## src/rtl/sar_adc_ctrl.sv

```systemverilog
// Successive-approximation ADC controller: track/hold sampling, one DAC trial per bit,
// result capture with one-cycle done, overrun flagging and abort.
module sar_adc_ctrl #(
    parameter int WIDTH         = 8,
    parameter int SAMPLE_CYCLES = 2,
    parameter int SETTLE_CYCLES = 2
) (
    input  logic             clk,
    input  logic             rst,
    input  logic             start,
    input  logic             abort,
    input  logic             cmp_in,
    output logic             sample_hold,
    output logic [WIDTH-1:0] dac_code,
    output logic             busy,
    output logic             done,
    output logic [WIDTH-1:0] result,
    output logic             overrun
);

    localparam int MAX_CYCLES = (SAMPLE_CYCLES > SETTLE_CYCLES) ? SAMPLE_CYCLES : SETTLE_CYCLES;
    localparam int CNT_W      = $clog2(MAX_CYCLES + 1);
    localparam int BIT_W      = $clog2(WIDTH);

    localparam logic [CNT_W-1:0] SAMPLE_LOAD = CNT_W'(SAMPLE_CYCLES - 1);
    localparam logic [CNT_W-1:0] SETTLE_LOAD = CNT_W'(SETTLE_CYCLES - 1);
    localparam logic [CNT_W-1:0] CNT_ONE     = CNT_W'(1);
    localparam logic [BIT_W-1:0] MSB_IDX     = BIT_W'(WIDTH - 1);
    localparam logic [BIT_W-1:0] BIT_ONE     = BIT_W'(1);
    localparam logic [WIDTH-1:0] CODE_ONE    = WIDTH'(1);

    typedef enum logic [1:0] {
        IDLE,
        SAMPLE,
        TRIAL,
        DONE
    } state_t;

    state_t           state, state_nx;
    logic [CNT_W-1:0] cnt, cnt_nx;
    logic [BIT_W-1:0] bit_idx, bit_nx;
    logic [WIDTH-1:0] dac_nx, result_nx, kept_code;
    logic             sample_hold_nx, busy_nx, done_nx, overrun_nx;

    // NOTE: every comb output gets a default first so no path can infer a latch.
    always_comb begin
        state_nx       = state;
        cnt_nx         = cnt;
        bit_nx         = bit_idx;
        dac_nx         = dac_code;
        result_nx      = result;
        sample_hold_nx = 1'b0;
        busy_nx        = 1'b0;
        done_nx        = 1'b0;
        overrun_nx     = 1'b0;
        kept_code      = dac_code;
        kept_code[bit_idx] = cmp_in;

        case (state)
            IDLE, DONE: begin
                dac_nx = '0;
                if (start) begin
                    state_nx       = SAMPLE;
                    cnt_nx         = SAMPLE_LOAD;
                    sample_hold_nx = 1'b1;
                    busy_nx        = 1'b1;
                end else begin
                    state_nx = IDLE;
                end
            end

            SAMPLE: begin
                if (abort) begin
                    state_nx = IDLE;
                    dac_nx   = '0;
                end else begin
                    busy_nx    = 1'b1;
                    overrun_nx = start;
                    if (cnt == '0) begin
                        state_nx = TRIAL;
                        cnt_nx   = SETTLE_LOAD;
                        bit_nx   = MSB_IDX;
                        dac_nx   = CODE_ONE << MSB_IDX;
                    end else begin
                        cnt_nx         = cnt - CNT_ONE;
                        sample_hold_nx = 1'b1;
                    end
                end
            end

            TRIAL: begin
                if (abort) begin
                    state_nx = IDLE;
                    dac_nx   = '0;
                end else begin
                    overrun_nx = start;
                    busy_nx    = 1'b1;
                    if (cnt != '0) begin
                        cnt_nx = cnt - CNT_ONE;
                    end else if (bit_idx == '0) begin
                        state_nx  = DONE;
                        result_nx = kept_code;
                        dac_nx    = '0;
                        done_nx   = 1'b1;
                        busy_nx   = 1'b0;
                    end else begin
                        // Decided bits stay in dac_code; the next lower bit is tried on top of them.
                        bit_nx = bit_idx - BIT_ONE;
                        cnt_nx = SETTLE_LOAD;
                        dac_nx = kept_code | (CODE_ONE << (bit_idx - BIT_ONE));
                    end
                end
            end

            default: begin
                state_nx = IDLE;
                dac_nx   = '0;
            end
        endcase
    end

    // NOTE: sequential state uses non-blocking assignments so all flops update together.
    always_ff @(posedge clk or posedge rst) begin
        if (rst) begin
            state       <= IDLE;
            cnt         <= '0;
            bit_idx     <= '0;
            dac_code    <= '0;
            result      <= '0;
            sample_hold <= 1'b0;
            busy        <= 1'b0;
            done        <= 1'b0;
            overrun     <= 1'b0;
        end else begin
            state       <= state_nx;
            cnt         <= cnt_nx;
            bit_idx     <= bit_nx;
            dac_code    <= dac_nx;
            result      <= result_nx;
            sample_hold <= sample_hold_nx;
            busy        <= busy_nx;
            done        <= done_nx;
            overrun     <= overrun_nx;
        end
    end

endmodule

```

## config.mk

```make
export PLATFORM = asap7
export DESIGN_NAME = sar_adc_ctrl
export DESIGN_NICKNAME = d
export VERILOG_FILES = /design/src/rtl/sar_adc_ctrl.sv
export SDC_FILE = /design/constraint.sdc
export NUM_CORES = 1
export LEC_CHECK = 0
export BUFFER_PORTS_ARGS = -buffer_cell BUFx3_ASAP7_75t_R
export CAP_MARGIN = 15
export CORE_UTILIZATION = 45
export CORNER = BC
export DETAILED_ROUTE_END_ITERATION = 10
export PLACE_DENSITY = 0.67
export SYNTH_ARGS = -nofsm -noshare
export SYNTH_HDL_FRONTEND = slang
export SYNTH_SLANG_ARGS = --single-unit
```

## constraint.sdc

```tcl
# times in ps, capacitances in fF
create_clock -name clk -period 480 [get_ports clk]
set_clock_uncertainty 10 [all_clocks]
set_input_delay 72 -clock clk [delete_from_list [all_inputs] [get_ports clk]]
set_output_delay 72 -clock clk [all_outputs]
set_load 0.5 [all_outputs]
```

==> results of run 1 <==
## cells in the mapped netlist
cell / count
INVx1: 31
NAND2x1: 8
BUFx4f: 1
AO22x1: 1
OA211x2: 4
NOR3x1: 1
AND2x2: 5
AO221x1: 2
NAND3x2: 2
OA21x2: 6
BUFx6f: 4
BUFx3: 1
INVx5: 1
AO21x2: 1
AND3x1: 7
AND3x2: 1
DFFASRHQNx1: 27
OR3x1: 7
OR2x2: 3
BUFx2: 5
OR5x1: 2
AO21x1: 12
AND4x1: 3
TIEHIx1: 1
INVx2: 1
NOR2x1: 4
AOI21x1: 11
XNOR2x1: 1
OR4x1: 7
AND5x1: 1
AOI22x1: 2
AO32x1: 5
OAI21x1: 3
## where the power goes
group / internal, mW / leakage [nW] / switching [mW]
registers: 0.0870 / 3.06 / 0.0390
logic: 0.0659 / 11.1 / 0.0741
clock network: 0.0112 / 0.174 / 0.0244
## logic make-up after synthesis
family,Yosys count
AO/OA/AOI/OAI,47
other,1
buffers and inverters,44
AND/OR/NAND/NOR,51
flip-flops,27
XOR/XNOR,1
## stage by stage
stage | instance area [sq um] | hold WS, ps | utilization, % | worst slack (ps) | power, mW
detailed placement | 27.1 | 30.2 | 53.7 | 237 | 0.268
floorplan | 24.6 | 28.0 | - | 280 | 0.261
global placement | 27.1 | 29.4 | 53.7 | 242 | 0.266
CTS | 27.4 | 30.8 | 54.3 | 232 | 0.303
global route | 27.4 | 31.4 | 54.3 | 222 | 0.313
finish | 27.4 | 30.3 | 54.3 | 229 | 0.302
## metal layers
layer | vias to the layer above | share of wire, %
M7 | - | 0
M5 | 0 | 3.1
M6 | 0 | 0
M2 | 921 | 39
M4 | 15 | 7.8
M3 | 98 | 50
M1 | 637 | -
## cell type report
class / count / share of cell area, %
multi-input combinational: 99 / 38.5
sequential: 27 / 37.4
timing repair buffer: 24 / 7.67
inverter: 33 / 5.54
tap: 52 / 5.54
tie: 27 / 4.32
clock buffer: 4 / 1.07
## sequential cells by signal (all words and copies together) (netlist names)
signal and flops:
state 2, result 8, overrun 1, cnt 2, sample_hold 1, dac_code 8, bit_idx 3, busy 1
done 1
## path summary, 6_finish.rpt
check,startpoint,to,cells after the start
worst max-delay path,bit_idx[2],result[1],5
worst min-delay path,result[7],result[7],1
worst max register to register,bit_idx[2],result[1],5
worst min register to register,result[7],result[7],1
max in group asynchronous,rst,bit_idx[1],2
min in group asynchronous,rst,dac_code[0],2
==> results.toml, run 1 <==
[critical_path]
worstPathArrival_ps = 264
path_class = "reg2reg"
slowest_delay_ps = 90
slowest_stage = "DFFASRHQNx1"
crit_path_start_kind = "flop"
reg2reg_slack_ps = 229
path_buf_inv = 1
endpoint_kind = "flop"
path_max_fanout = 18
path_delay_family = "flip-flops"
crit_chain = "NAND3x2, OR5x1, INVx5, OA211x2, AOI21x1"
critPathRequiredTime_ps = 494

[min_path]
min_path_type = "reg2reg"

[clock_tree]
clk_path_buf_depth = 2
cts.clk_slew.worst_paths_ps = 32
ctsHoldBuffers = 0
post-cts-setup-buffers = 0
cts_sinks = 27
cts_tree = "built"
h-tree-depth = 1
ctsResizeCount = 0
numCtsBuffers = 3
clk_latency_ps = 36
cts_root_buf = "BUFx2"

[logic_synthesis]
syn_area_sq_um = 23.5
synth_comb_area_leader = "simple AND/OR/NAND/NOR gates"
synth.area.top_cells = "DFFASRHQNx1 (44%), INVx1 (5.8%), AOI21x1 (5.5%), AO21x1 (4.5%), OR4x1 (3.0%)"
ys_seq_area_share_pct = 43.6
ys_ff_latch = 27
synth_top_cell_area_share_pct = 43.6
yosysTopAreaCell = "DFFASRHQNx1"
synth_xor_xnor_area_share_pct = 0.745
syn-mean-instance-area_sq_um = 0.137
synthCells = 171
synthSimpleGateAreaFrac_pct = 22.1
ys_types = 33
synth_adder_area_share_pct = 0
synth-compound-area-share_pct = 22.0
synth_warnings = 1

[grt]
use_m4_pct = 1.33
grt_pass1_vias = 1490
grt_max_degree = 28
gr-total-overflow = 0
grt_first_pass_wirelength_um = 692
use_m3_pct = 12.1
grt_use_m2_pct = 14.7
track_usage_pct = 6.14
busiest_layer = "M2"

[pwr]
p_leak_nw = 14.3
pwr_density_cell_nw_per_um2 = 11000
ir_drop_mv = 2.64

[timing]
setup_viol = 0
period_needed_ps = 251
fin_crit_sh_pct = 52.3
fmax_mhz = 3990
worstMarginPinSlew_ps = 163
maxSlewHeadroom_pct = 49.0
fin_tns_setup_ps = 0
rsz0062_at_grt = "false"
hold_violations = 0
slew_viol_final = 0

[route]
wl_m3_um = 212
dr_total_vias = 1671
ant_nets = 0
routed-wl-m4_um = 33
avgRoutedWirePerCell_um = 1.59
totalWireLength_um = 422
drt-m2-wl_um = 163
firstDrtPassIters = 4
via_per_inst = 6.28
drt_iter0_drc = 68
drc = 0

[floorplanning]
fp.dieH_um = 9.22
die_w_um = 9.22
dieArea_sq_um = 85.0
start_util_pct = 46.6
rows = 26
core_sq_um = 50.4
io_pins = 25

[placed_design]
gp_congestion = 0.526
dp.cells = 262
hpwl_um = 329
portBuffers = 24

[cells_and_area]
layout_common_cells = "INVx1 (31), DFFASRHQNx1 (27), TIEHIx1 (27)"
area_growth_syn_to_layout_pct = 16.6
antenna_cells = 0
fillerInstances = 274
fin_cells = 266
seqCellArea_sq_um = 10.2
multi_input_area_sq_um = 10.5
final_common_cell = "INVx1"
drive_gt1_share_pct = 24.3
nets = 220

[run]
max_cap_violations = 0

[outcome]
status = "finished, final reports clean"
(Power assumes the default switching activity.)
==> run 2: changes to the inputs <==
==> constraint.sdc (replaced) <==
# times in ps, capacitances in fF
create_clock -name clk -period 250 [get_ports clk]
set_clock_uncertainty 10 [all_clocks]
set_input_delay 37.5 -clock clk [delete_from_list [all_inputs] [get_ports clk]]
set_output_delay 37.5 -clock clk [all_outputs]
set_load 0.5 [all_outputs]
==> run 2 against run 1 <==
Worst hold slack worse by 28 ps. Power is 97% higher. First-iteration DRC count is 5.9% higher. Critical path depth stayed put. Count of clock-buffer cells in the layout stayed put. Clock power is 94% higher. Highest routed layer unchanged. Critical path type unchanged. Critical endpoint unchanged. Sequential power is 56% higher. Combinational power is 130% higher. Final cell count is 1.5% higher. Fmax is 13% higher. Largest cell class unchanged.
==> results.toml, run 2 (synthesis results as in run 1) <==
[pwr]
p_leak_nw = 14.6
ir_drop_mv = 4.11
finalPower_mw = 0.594
pwr_density_cell_nw_per_um2 = 21400

[clock_tree]
cts_root_buf = "BUFx2"
h-tree-depth = 1
ctsResizeCount = 0
clk_latency_ps = 37
numCtsBuffers = 3
cts.clk_slew.worst_paths_ps = 32
cts_sinks = 27
ctsHoldBuffers = 0
cts_tree = "built"
post-cts-setup-buffers = 0
clk_path_buf_depth = 2

[route]
wl_m3_um = 219
dr_total_vias = 1690
drt_iter0_drc = 72
drc = 0
firstDrtPassIters = 3
routed-wl-m4_um = 26
totalWireLength_um = 436
avgRoutedWirePerCell_um = 1.61
via_per_inst = 6.26
ant_nets = 0
drt-m2-wl_um = 176

[floorplanning]
io_pins = 25
core_sq_um = 50.4
rows = 26
die_w_um = 9.22
fp.dieH_um = 9.22
start_util_pct = 46.6
dieArea_sq_um = 85.0

[critical_path]
crit_chain = "NAND2x1, OR5x1, INVx5, OA211x2, AOI21x1"
worstPathArrival_ps = 237
path_class = "reg2reg"
critPathRequiredTime_ps = 264
endpoint_kind = "flop"
r2r-start = "cnt[0]"
cp-startpoint = "cnt[0]"
slowest_stage = "DFFASRHQNx1"
slowest_delay_ps = 60
crit_path_start_kind = "flop"
path_max_fanout = 10

[timing]
maxSlewHeadroom_pct = 46.6
hold_violations = 0
slew_viol_final = 0
whs_ps = 2.67
setup_slack_ps = 27.1
rsz0062_at_grt = "false"
fin_tns_setup_ps = 0
fmax_mhz = 4490
worstMarginPinSlew_ps = 171
fin_crit_sh_pct = 89.1
setup_viol = 0
period_needed_ps = 223

[cells_and_area]
stdcell_area_sq_um = 27.7
layout_common_cells = "INVx1 (31), BUFx3 (28), DFFASRHQNx1 (27), TIEHIx1 (27), AO21x1 (12)"
area_growth_syn_to_layout_pct = 18.1
fin_cells = 270
nets = 224
reg_top3 = "dac_code: 8 flops, result: 8 flops, bit_idx: 3 flops"
antenna_cells = 0
final_common_cell = "INVx1"
fin_util_pct = 55.0
drive_gt1_share_pct = 25.7

[min_path]
hold_path_startpoint = "start"
min_path_type = "in2reg"

[grt]
track_usage_pct = 6.47
busiest_layer = "M2"
grt_use_m2_pct = 15.3
gr-total-overflow = 0
use_m3_pct = 12.7
grt_pass1_vias = 1574
use_m4_pct = 1.43
grt_first_pass_wirelength_um = 732
grt_max_degree = 28

[placed_design]
portBuffers = 24
dp.cells = 266
pre_cts_slack_ps = 34.0
place_area_sq_um = 27.4
hpwl_um = 330
gp_congestion = 0.520

[outcome]
status = "finished, final reports clean"

[run]
max_cap_violations = 0
run 2: critical path: cells and delay by family (launching register included):
kind | cells | cell delay [ps]
simple gates | 2 | 83
flops | 1 | 60
compound gates | 2 | 41
buf+inv | 1 | 12
run 2: path summary, 6_finish.rpt:
| kind | to | slack, ps | cells past startpoint |
|---|---|---|---|
| min in group asynchronous | result[6] | 28 | 2 |
| hold reg to reg | result[7] | 30 | 1 |
| setup reg to reg | result[1] | 27 | 5 |
| max in group asynchronous | dac_code[6] | 176 | 2 |
| setup / recovery | result[1] | 27 | 5 |
| hold / removal | sample_hold | 3 | 3 |
run 2: routing by layer:
metal  part of all wire [%]  vias up
M1                        -      645
M2                       40      941
M3                       50       86
M4                      6.0       18
M5                      3.2        0
M6                        0        0
M7                        0        -
run 2: cell type report:
cell class / instances / area, sq um
Tap cell: 52 / 1.52
Fill cell: 278 / 22.7
Sequential cell: 27 / 10.2
Tie cell: 27 / 1.18
Multi-Input combinational cell: 99 / 10.5
Inverter: 33 / 1.52
Timing Repair Buffer: 28 / 2.45
Clock buffer: 4 / 0.292
run 2: power by group:
| group | switching, mW | total, mW | internal (mW) |
|---|---|---|---|
| Clock | 0.0474 | 0.0689 | 0.0216 |
| Sequential | 0.0302 | 0.197 | 0.167 |
| Combinational | 0.192 | 0.328 | 0.136 |
| Total | 0.269 | 0.594 | 0.325 |
==> run 3: changes to the inputs <==
--- a/config.mk
+++ b/config.mk
@@ -5,12 +5,13 @@
 export SDC_FILE = /design/constraint.sdc
 export NUM_CORES = 1
 export LEC_CHECK = 0
+export ABC_AREA = 1
 export BUFFER_PORTS_ARGS = -buffer_cell BUFx3_ASAP7_75t_R
 export CAP_MARGIN = 15
 export CORE_UTILIZATION = 45
 export CORNER = BC
 export DETAILED_ROUTE_END_ITERATION = 10
-export PLACE_DENSITY = 0.67
+export PLACE_DENSITY = 0.66
 export SYNTH_ARGS = -nofsm -noshare
 export SYNTH_HDL_FRONTEND = slang
 export SYNTH_SLANG_ARGS = --single-unit
==> run 3 against run 2 <==
Final cell count is 12% higher. Synthesized cell count is 15% higher. Largest cell class unchanged. First-iteration DRC count is 79% lower. Global-route usage is 0.29 points lower. Critical path depth stayed put. Highest routed layer unchanged. Via count is 2.0% lower. Combinational power is 48% higher. Flip-flop and latch count stayed put. Fmax is 9.5% higher. Critical endpoint is now result[0]. Non-clock buffer count is 1 lower.
==> results.toml, run 3 <==
[critical_path]
endpoint_kind = "flop"
cp_common_cell = "NAND2x2"
path_max_fanout = 9
rr_endpoint = "result[0]"
critPathRequiredTime_ps = 265
reg2regPathDepth = 5
worstPathArrival_ps = 219
crit_path_start_kind = "flop"
slowest_delay_ps = 68
path_class = "reg2reg"
r2r-start = "bit_idx[1]"
path_buf_inv = 0
path_delay_family = "simple AND/OR/NAND/NOR gates"
reg2reg_slack_ps = 46
crit_chain = "NAND2x2, NOR2x2, NAND2x2, OR2x2, OAI21x1"
slowest_stage = "DFFASRHQNx1"

[cells_and_area]
nets = 252
layout_common_cells = "INVx1 (36), NAND2x1 (34), OAI21x1 (32)"
antenna_cells = 0
area_growth_syn_to_layout_pct = 17.5
final_common_cell = "INVx1"
stdcell_area_sq_um = 31.1
reg_top3 = "dac_code: 8 flops, result: 8 flops, bit_idx: 3 flops"
fin_cells = 302
drive_gt1_share_pct = 18.7

[outcome]
status = "finished, final reports clean"

[logic_synthesis]
ys_types = 22
ys.flop_type = "DFFASRHQNx1"
syn-mean-instance-area_sq_um = 0.135
async_flop_share_pct = 100
syn_area_sq_um = 26.5
ys_seq_area_share_pct = 38.7
synth.area.top_cells = "DFFASRHQNx1 (39%), OAI21x1 (14%), NAND2x1 (11%), NAND3x1 (6.7%), AOI21x1 (6.2%)"
synth_warnings = 1
yosysTopAreaCell = "DFFASRHQNx1"
synth_commonest_cells = "INVx1 (36), NAND2x1 (34), OAI21x1 (32)"
synthCells = 196
ys_ff_latch = 27
synth_top_cell_area_share_pct = 38.7
yosysMostFrequentCell = "INVx1"

[route]
via_per_inst = 5.49
totalWireLength_um = 421
ant_nets = 0
avgRoutedWirePerCell_um = 1.39
drc = 0
drt_iter0_drc = 15
dr_total_vias = 1657
firstDrtPassIters = 2

[placed_design]
dp.cells = 297
place_area_sq_um = 30.7
hpwl_um = 343
pre_cts_slack_ps = 51.4
gp_congestion = 0.537
portBuffers = 24

[grt]
track_usage_pct = 6.17
grt_max_degree = 28
grt_pass1_vias = 1542
gr-total-overflow = 0
grt_first_pass_wirelength_um = 712

[floorplanning]
die_w_um = 9.67
fp.dieH_um = 9.67
rows = 28
start_util_pct = 46.0
core_sq_um = 57.6
io_pins = 25
dieArea_sq_um = 93.5

[timing]
setup_viol = 0
setup_slack_ps = 46.5
hold_violations = 0
fin_crit_sh_pct = 81.4
slew_viol_final = 0
worstMarginPinSlew_ps = 168
period_needed_ps = 204
fmax_mhz = 4910
rsz0062_at_grt = "false"
fin_tns_setup_ps = 0
maxSlewHeadroom_pct = 47.4

[clock_tree]
h-tree-depth = 1
cts_tree = "built"
clk_path_buf_depth = 2
post-cts-setup-buffers = 0
clk_latency_ps = 37
ctsHoldBuffers = 1
cts_root_buf = "BUFx2"
cts_sinks = 27
ctsResizeCount = 0
numCtsBuffers = 3
cts.clk_slew.worst_paths_ps = 33

[min_path]
min_path_type = "in2reg"
worst_hold_path.endpoint = "result[0]"
hold_path_startpoint = "cmp_in"
holdPathStages = 4

[pwr]
p_leak_nw = 15.5
pwr_density_cell_nw_per_um2 = 24700
ir_drop_mv = 4.54

[run]
max_cap_violations = 0
[run 3: cells by family after synthesis]
kind of cell	synth area share, %
and+or+nand+nor	29.2
AOI/OAI and AO/OA	20.6
xor gates and xnor gates	1.21
buffers and inverters	10.1
DFF	38.7
other	0.165
[run 3: metrics by stage]
stage / power (mW) / hold WS [ps] / utilization (%)
after floorplan: 0.652 / 27.4 / -
after global placement: 0.704 / 30.4 / 53.4
after detailed placement: 0.705 / 30.7 / 53.4
after CTS: 0.773 / 9.67 / 54.0
after global routing: 0.804 / 9.19 / 54.0
final: 0.767 / 9.99 / 54.0
[run 3: layout make-up]
cell class              instances  area (sq um)
fillers                       313          26.5
multi-input cells             120          13.5
flip-flops and latches         27          10.2
well taps                      56          1.63
clock buffers                   4         0.292
tie cells                      27          1.18
inverters                      41          1.90
repair buffers                 27          2.35
[run 3: routing by layer]
| layer | wire (um) | global-route usage [%] | share of wire (%) | vias to the layer above |
|---|---|---|---|---|
| M1 | - | - | - | 673 |
| M2 | 180 | 15.0 | 43 | 922 |
| M3 | 199 | 11.6 | 47 | 48 |
| M4 | 28 | 1.68 | 6.7 | 14 |
| M5 | 12 | 1.94 | 2.9 | 0 |
| M6 | 0 | 0 | 0 | 0 |
| M7 | 0 | 0 | 0 | - |
[run 3: worst max path at each step]
stage / endpoint / startpoint / depth (start not counted)
after CTS: result[0] / bit_idx[1] / 5
after detailed placement: result[0] / bit_idx[1] / 5
after global routing: result[0] / bit_idx[1] / 5
after global placement: result[0] / bit_idx[1] / 5
final: result[0] / bit_idx[1] / 5
after floorplan: result[1] / bit_idx[0] / 6
[run 3: report_power, final]
group          internal (mW)  switching, mW
Sequential             0.175         0.0383
Clock                 0.0216         0.0482
Combinational          0.158          0.326
Total                  0.354          0.413
[run 3: worst min-delay path, stage by stage]
cell,delay [ps]
BUFx3,11
NOR2x1,7
AO21x1,11
OAI21x1,7
